==> src/rtl/seq_gen.sv <==
// Serial frame generator: 6-bit sync word, DATA_W payload bits MSB first, then
// one even-parity bit, followed by a one-cycle done pulse.
module seq_gen #(
    parameter int         DATA_W = 8,
    parameter logic [5:0] SYNC   = 6'b101110
) (
    input  logic              clk,
    input  logic              rst,
    input  logic              start,
    input  logic [DATA_W-1:0] data,
    output logic              out,
    output logic              busy,
    output logic              done
);

    localparam int FRAME_W = 6 + DATA_W;
    localparam int MAX_LEN = (DATA_W > 6) ? DATA_W : 6;
    localparam int CNT_W   = $clog2(MAX_LEN);

    typedef enum logic [1:0] {
        S_IDLE,
        S_SYNC,
        S_DATA,
        S_PAR
    } state_t;

    state_t             state_q;
    logic [CNT_W-1:0]   cnt_q;
    logic [FRAME_W-1:0] frame_q;
    logic               par_q;
    logic               out_q;
    logic               busy_q;
    logic               done_q;

    // frame_q holds the bits still to be sent after the one currently on out;
    // cnt_q counts down the bits left in the current state (0 = last one).
    always_ff @(posedge clk) begin
        if (rst) begin
            state_q <= S_IDLE;
            out_q   <= 1'b0;
            busy_q  <= 1'b0;
            done_q  <= 1'b0;
        end else begin
            case (state_q)
                S_IDLE: begin
                    done_q <= 1'b0;
                    if (start) begin
                        frame_q <= {SYNC[4:0], data, 1'b0};
                        par_q   <= ^data;
                        cnt_q   <= CNT_W'(5);
                        out_q   <= SYNC[5];
                        busy_q  <= 1'b1;
                        state_q <= S_SYNC;
                    end else begin
                        out_q  <= 1'b0;
                        busy_q <= 1'b0;
                    end
                end
                S_SYNC: begin
                    out_q   <= frame_q[FRAME_W-1];
                    frame_q <= {frame_q[FRAME_W-2:0], 1'b0};
                    if (cnt_q == '0) begin
                        cnt_q   <= CNT_W'(DATA_W - 1);
                        state_q <= S_DATA;
                    end else begin
                        cnt_q <= cnt_q - 1'b1;
                    end
                end
                S_DATA: begin
                    if (cnt_q == '0) begin
                        out_q   <= par_q;
                        state_q <= S_PAR;
                    end else begin
                        out_q   <= frame_q[FRAME_W-1];
                        frame_q <= {frame_q[FRAME_W-2:0], 1'b0};
                        cnt_q   <= cnt_q - 1'b1;
                    end
                end
                S_PAR: begin
                    out_q   <= 1'b0;
                    busy_q  <= 1'b0;
                    done_q  <= 1'b1;
                    state_q <= S_IDLE;
                end
                default: begin
                    out_q   <= 1'b0;
                    busy_q  <= 1'b0;
                    done_q  <= 1'b0;
                    state_q <= S_IDLE;
                end
            endcase
        end
    end

    assign out  = out_q;
    assign busy = busy_q;
    assign done = done_q;

endmodule

==> config.mk <==
export PLATFORM = asap7
export DESIGN_NAME = seq_gen
export DESIGN_NICKNAME = d
export VERILOG_FILES = /design/src/rtl/seq_gen.sv
export SDC_FILE = /design/constraint.sdc
export NUM_CORES = 1
export LEC_CHECK = 0
export ABC_AREA = 1
export BUFFER_PORTS_ARGS = -buffer_cell BUFx2_ASAP7_75t_R
export CORE_MARGIN = 1.2
export CORE_UTILIZATION = 30
export CORNER = TC
export DETAILED_ROUTE_END_ITERATION = 8
export GPL_TIMING_DRIVEN = 0
export PLACE_DENSITY_LB_ADDON = 0.15
export SETUP_SLACK_MARGIN = 20.0
export SLEW_MARGIN = 40
export SYNTH_ARGS = -nofsm -noshare
export SYNTH_HDL_FRONTEND = slang
export SYNTH_SLANG_ARGS = --single-unit
==> constraint.sdc <==
# times in ps, capacitances in fF
create_clock -name clk -period 277 [get_ports clk]
set_input_delay 41.55 -clock clk [delete_from_list [all_inputs] [get_ports clk]]
set_output_delay 41.55 -clock clk [all_outputs]
set_load 0.5 [all_outputs]
==> results of run 1 <==
-- metrics by stage --
step	power, mW	cells	cell area [um^2]
6_report	0.465	224	21.7
5_1_grt	0.486	224	21.7
4_1_cts	0.463	218	21.1
3_5_place_dp	0.418	214	20.8
3_3_place_gp	0.416	214	20.8
2_1_floorplan	0.393	145	18.2
-- worst reg2reg max path: cells and delay by family, from the launching register on --
family / cells / stage delay [ps]
flip-flops: 1 / 76
AND/OR/NAND/NOR: 3 / 64
buffers and inverters: 2 / 57
AO/OA/AOI/OAI: 2 / 36
-- metal layers --
metal  track usage  vias to the layer above
M7               0                        -
M6               0                        0
M5         0.00624                        0
M4          0.0204                        7
M3          0.0775                       31
M2          0.0811                      600
M1               -                      507
-- cells by family (layout without fill, tap and decap cells) --
kind of cell,after synthesis,count (layout)
and+or+nand+nor,31,31
AOI/OAI and AO/OA,52,52
xor gates and xnor gates,7,7
DFF,22,22
buffers and inverters,33,56
-- sequential cells by signal, indices dropped and copies added, names as in the netlist --
signal / cells
par_q: 1
state_q: 2
done: 1
out: 1
busy: 1
cnt_q: 3
frame_q: 13
-- cells in the mapped netlist, drive strengths merged --
cell	n
AND2	7
AO21	11
AO32	1
AOI21	3
BUF	5
DFFHQN	22
INV	28
NAND2	11
NOR2	12
NOR3	1
OA21	1
OA211	3
OA22	1
OAI21	31
OAI22	1
XNOR2	1
XOR2	6
-- final timing paths --
kind	to	slack [ps]
max	frame_q[8]	31
min	frame_q[1]	8
max reg2reg	frame_q[8]	31
min reg2reg	frame_q[1]	52
-- layout make-up --
class	count	share of cell area
buffer	5	0.0289
clock buffer	4	0.0155
inverter	28	0.0592
multi-input combinational	90	0.458
sequential	22	0.296
tap	56	0.0753
timing repair buffer	19	0.0672
-- where the power goes --
part / total [mW] / switching, mW / internal (mW)
clock: 0.0476 / 0.0298 / 0.0178
combinational: 0.224 / 0.129 / 0.0946
sequential: 0.193 / 0.0257 / 0.168
-- timing repair --
action                                  in CTS  in global routing
hold endpoints to repair                     0                  1
endpoints found under the setup margin       0                  9
hold buffers                                 0                  1
resized for setup                            0                  1
setup buffers                                0                  5
==> flow_summary.toml, run 1 <==
[run_status]
status = "complete, no violations"

[run]
cap_violations = 0

[yosys]
ys_seq_area_frac = 0.352
synth_cell_type_count = 24
synth_area_leader_cell = "DFFHQNx1"
synth_xor_xnor_area_share = 0.0616
synth_comb_area_leader = "compound AO/OA/AOI/OAI gates"
synth_seq_cells = 22
synth_area_leaders = "DFFHQNx1 (35%), OAI21x1 (20%), INVx1 (6.2%)"
synth_simple_gate_area_frac = 0.166
yosys_warnings = 1
synthAdderAreaFrac = 0
synth.avg_cell_area_um2 = 0.126
synthesis.area_um2 = 18.2
synth_compound_area_frac = 0.318
synth_cells = 145
synth_nets = 156
synth_top_area_share = 0.352

[final_layout]
fillers = 301
syn2layout_area_growth_pct = 19.0
ff_latch_area_um2 = 6.42
final_util = 0.371
final_common_cell = "OAI21x1"
drive_above_1_share = 0.310
diodes = 0
nets = 180
multi_input_area_um2 = 9.93
final_cell_mix = "OAI21x1 (31), INVx1 (26), DFFHQNx1 (22), BUFx2 (18), AO21x1 (11)"

[sta]
finalSetupViolations = 0
fmax_mhz = 4070
period_minus_slack_ps = 246
totalNegativeSetupSlack_ps = 0
relSlewSlack = 0.782
hold_viol = 0
tightest_slew_ps = 69.8
setup_ws_ps = 31.3
whs_ps = 8.39
slew_viol_final = 0
skew_ps = 3.92
min_period_over_period = 0.887
grt_setup_unrepaired = "true"

[critical_path]
crit_type = "reg2reg"
cp_num_cells = 7
r2r_start = "state_q[1]"
crit_path_start_kind = "register"
path_max_fanout = 10
crit_top_cell = "NAND2x1"
crit_chain = "INVx1 > NAND2x1 > NAND2x1 > BUFx4f > NOR2x1 > AO21x1 > OAI21x1"
worstPathRequired_ps = 313
reg2reg_depth = 7
slowest_delay_ps = 76
cp_data_arrival_time_ps = 282
slowest_stage = "DFFHQNx1"
cp-startpoint = "state_q[1]"
end_kind = "register"
crit_family = "flip-flops"
critPathBufInv = 2

[routing]
viasPerCell = 5.11
m2_length_um = 126
vias = 1145
wl_m3_um = 142
top_layer = "M5"
totalWireLength_um = 292
first_iter_violations = 19
drtPass1Iterations = 2
wl_per_cell_um = 1.30
wl_m4_um = 18
drtAntennaViolNets = 0
drc_errors = 0

[clocking]
cts.clk_slew.worst_paths_ps = 39
cts_tree = "built"
insertion_delay_ps = 49
cts_buffers = 3
cts-root-buf = "BUFx2"
cts_sinks = 22
clk_path_buf_depth = 2
cts.htree.levels = 1

[power]
leakagePower_nw = 16.5
peakVddDrop_uv = 3400
p_per_area_nw_per_um2 = 21400

[hold_path]
hold_path.class = "in2reg"
hold_start = "data[0]"
worstHoldPathCells = 3

[grt]
grt_max_degree = 13
grt.total_usage = 0.0383
grt_pass1_vias = 1151
grt_overflow = 0
grt_pass1_wl_um = 498

[die]
start_util = 0.312
io_pins = 14
die_h_um = 10.2
core.rowCount = 28
die_w_um = 10.2
core_area_um2 = 58.4
die_area_um2 = 104

[placement]
place_hpwl_um = 232
gp_congestion = 0.540
pre_cts_ws_ps = 28.1
io_buffers = 13
Power figures use the tool's default switching activity.
==> run 2, diff against run 1 <==
- CORE_UTILIZATION: 30 -> 35
- CTS_BUF_LIST: default -> BUFx4_ASAP7_75t_R BUFx8_ASAP7_75t_R
==> flow_summary.toml, run 2 (same netlist as run 1, synthesis figures left out) <==
[clocking]
insertion_delay_ps = 52
cts_hold_repair.buffers = 0
cts_sinks = 22
cts_buffers = 3
cts.clk_slew.worst_paths_ps = 24
cts_tree = "built"
cts.htree.levels = 1
cts-root-buf = "BUFx4"
clk_path_buf_depth = 2

[final_layout]
fillers = 282
syn2layout_area_growth_pct = 17.7
final_cell_mix = "OAI21x1 (31), INVx1 (25), DFFHQNx1 (22), BUFx2 (14), AO21x1 (11)"
top_regs = "frame_q: 13 flops, cnt_q: 3 flops, state_q: 2 flops"
largest_register_ffs = 13
ff_latch_area_um2 = 6.42
final_cells = 218
final_common_cell = "OAI21x1"
diodes = 0
multi_input_area_um2 = 9.93
nets = 179
drive_above_1_share = 0.307
largest_register = "frame_q"

[routing]
drc_errors = 0
m2_length_um = 115
totalWireLength_um = 300
drtAntennaViolNets = 0
vias = 1187
first_iter_violations = 17
wl_per_cell_um = 1.38
drtPass1Iterations = 2
wl_m4_um = 17
wl_m3_um = 158
top_layer = "M5"
viasPerCell = 5.44

[grt]
grt_overflow = 0
grt_max_degree = 12
grt.total_usage = 0.0447
grt_pass1_wl_um = 526
grt_pass1_vias = 1230

[die]
core.rowCount = 26
io_pins = 14
core_area_um2 = 50.0
die_h_um = 9.62
die_w_um = 9.62
start_util = 0.364
die_area_um2 = 92.5

[critical_path]
worstPathRequired_ps = 317
cp_data_arrival_time_ps = 279
path_max_fanout = 10
crit_path_start_kind = "register"
crit_type = "reg2reg"
end_kind = "register"

[sta]
fmax_mhz = 4190
relSlewSlack = 0.823
whs_ps = 1.47
tightest_slew_ps = 56.6
period_minus_slack_ps = 238
finalSetupViolations = 0
slew_viol_final = 0
grt_setup_unrepaired = "false"
totalNegativeSetupSlack_ps = 0
min_period_over_period = 0.861
skew_ps = 2.33
hold_viol = 0

[hold_path]
hold_path.class = "in2reg"

[power]
peakVddDrop_uv = 3890
leakagePower_nw = 16.5
total_power_mw = 0.468
p_per_area_nw_per_um2 = 21800

[placement]
io_buffers = 13
dp_cells = 210
place_hpwl_um = 234
gp_congestion = 0.520

[run_status]
status = "complete, no violations"

[run]
cap_violations = 0
## run 2: through the flow
step            util  cell area, um^2  setup slack (ps)
2_1_floorplan      -             18.2              47.9
3_3_place_gp   0.413             20.7              28.1
3_5_place_dp   0.413             20.7              27.5
4_1_cts        0.420             21.0              28.9
5_1_grt        0.429             21.4              26.4
6_report       0.429             21.4              38.6
## run 2: metal layers
metal / track usage / vias up
M1: - / 504
M2: 0.0919 / 638
M3: 0.0955 / 36
M4: 0.0186 / 9
M5: 0.00897 / 0
M6: 0 / 0
M7: 0 / -
## run 2: area by class of cell
class,instances,share of cell area
plain buffers,5,0.0279
flip-flops and latches,22,0.299
repair buffers,18,0.0646
multi-input cells,90,0.463
inverters,28,0.0605
clock buffers,3,0.0143
well taps,52,0.0707
## run 2: timing repair
item | in CTS | in global routing
gates resized for setup | 0 | 1
setup endpoints to repair | 0 | 13
setup buffers | 0 | 5
## run 2: final timing paths
kind | from | end | slack (ps) | cells after the start
worst max register to register | state_q[1] | frame_q[7] | 39 | 7
worst min-delay path | rst | out | 1 | 2
worst max-delay path | state_q[1] | frame_q[7] | 39 | 7
worst min register to register | frame_q[1] | frame_q[1] | 52 | 1
## run 2: power by group
group | total [mW] | internal, mW | switching (mW)
Sequential | 0.193 | 0.168 | 0.0248
Combinational | 0.227 | 0.0954 | 0.131
Clock | 0.0481 | 0.0199 | 0.0282
Total | 0.468 | 0.283 | 0.184
## run 2: worst max-delay path: stages (launching register included)
cell	delay, ps
DFFHQNx1	74
INVx2	19
NAND2x1	20
NAND2x1	22
BUFx3	34
NOR2x1	16
AO21x1	25
OAI21x1	13
==> run 3, diff against run 2 <==
- clock period: 277 -> 290 ps (I/O delays scaled with it)
==> flow_summary.toml, run 3 (same netlist as run 1, synthesis figures left out) <==
[critical_path]
crit_type = "reg2reg"
slowest_delay_ps = 72
worstPathRequired_ps = 331
end_kind = "register"
cp_data_arrival_time_ps = 288
r2r_start = "state_q[0]"
path_max_fanout = 10
cp-startpoint = "state_q[0]"
slowest_stage = "DFFHQNx1"
crit_path_start_kind = "register"
crit_chain = "NOR2x1 > NOR2x1 > OAI21x1 > NOR2x2 > INVx4 > BUFx12f > OAI21x1"

[clocking]
cts_buffers = 3
clk_path_buf_depth = 2
cts.clk_slew.worst_paths_ps = 24
insertion_delay_ps = 52
cts.htree.levels = 1
cts-root-buf = "BUFx4"
cts_resized = 0
cts_tree = "built"
cts_sinks = 22
postCtsSetupRepairBufs = 0
cts_hold_repair.buffers = 0

[die]
core_area_um2 = 50.0
start_util = 0.364
die_w_um = 9.62
io_pins = 14
die_h_um = 9.62
core.rowCount = 26
die_area_um2 = 92.5

[sta]
grt_setup_unrepaired = "false"
hold_viol = 0
tightest_slew_ps = 85.1
slew_viol_final = 0
finalSetupViolations = 0
fmax_mhz = 4050
whs_ps = 3.25
skew_ps = 2.41
totalNegativeSetupSlack_ps = 0
min_period_over_period = 0.852
period_minus_slack_ps = 247
relSlewSlack = 0.734

[final_layout]
nets = 174
drive_above_1_share = 0.280
syn2layout_area_growth_pct = 15.2
largest_register = "frame_q"
final_cell_mix = "OAI21x1 (31), INVx1 (26), DFFHQNx1 (22), BUFx2 (14), AO21x1 (11)"
final_cells = 213
fin_area_um2 = 21.0
largest_register_ffs = 13
diodes = 0
top_regs = "frame_q: 13 flops, cnt_q: 3 flops, state_q: 2 flops"
final_common_cell = "OAI21x1"

[routing]
wl_per_cell_um = 1.39
drc_errors = 0
viasPerCell = 5.44
vias = 1159
drtPass1Iterations = 2
drtAntennaViolNets = 0
first_iter_violations = 17
totalWireLength_um = 296

[placement]
io_buffers = 13
dp_cells = 210
dpl_cell_area_um2 = 20.7
gp_congestion = 0.520
place_hpwl_um = 234

[grt]
grt.total_usage = 0.0447
grt_overflow = 0
grt_pass1_wl_um = 526
grt_pass1_vias = 1230
grt_max_degree = 12

[hold_path]
hold_start = "rst"
hold_path.class = "in2reg"

[power]
p_per_area_nw_per_um2 = 20900
peakVddDrop_uv = 3630
leakagePower_nw = 15.9

[run]
cap_violations = 0

[run_status]
status = "complete, no violations"
run 3: worst paths after layout:
path | end | slack, ps | depth (start not counted)
worst max-delay path | frame_q[5] | 43 | 7
worst min-delay path | out | 3 | 2
worst max register to register | frame_q[5] | 43 | 7
worst min register to register | frame_q[1] | 52 | 1
run 3: stage by stage:
step,worst slack [ps],util,power (mW)
2_1_floorplan,60.9,-,0.375
3_3_place_gp,41.1,0.413,0.397
3_5_place_dp,40.5,0.413,0.400
4_1_cts,41.9,0.420,0.443
5_1_grt,29.1,0.420,0.459
6_report,42.9,0.420,0.439
run 3: layout make-up:
type / instances / area, um^2
plain buffers: 5 / 0.598
clock buffers: 3 / 0.306
fillers: 278 / 29.0
inverters: 28 / 1.28
multi-input cells: 90 / 9.93
flip-flops and latches: 22 / 6.42
well taps: 52 / 1.52
repair buffers: 13 / 0.948
run 3: critical path: cells and delay by family, from the launching register on:
kind                   cells  cell delay (ps)
flip-flops                 1               72
AND/OR/NAND/NOR            3               68
AO/OA/AOI/OAI              2               48
buffers and inverters      2               43
run 3: where the power goes:
group	total [mW]	internal [mW]	switching (mW)	leakage (nW)
clock	0.0460	0.0190	0.0270	0.358
combinational	0.208	0.0853	0.123	10.5
sequential	0.185	0.161	0.0244	5.01
run 3: routing by layer:
metal | vias up | wire (um) | GRT usage
M1 | 494 | - | -
M2 | 615 | 114 | 0.0919
M3 | 41 | 154 | 0.0955
M4 | 9 | 18 | 0.0186
M5 | 0 | 9 | 0.00897
M6 | 0 | 0 | 0
M7 | - | 0 | 0
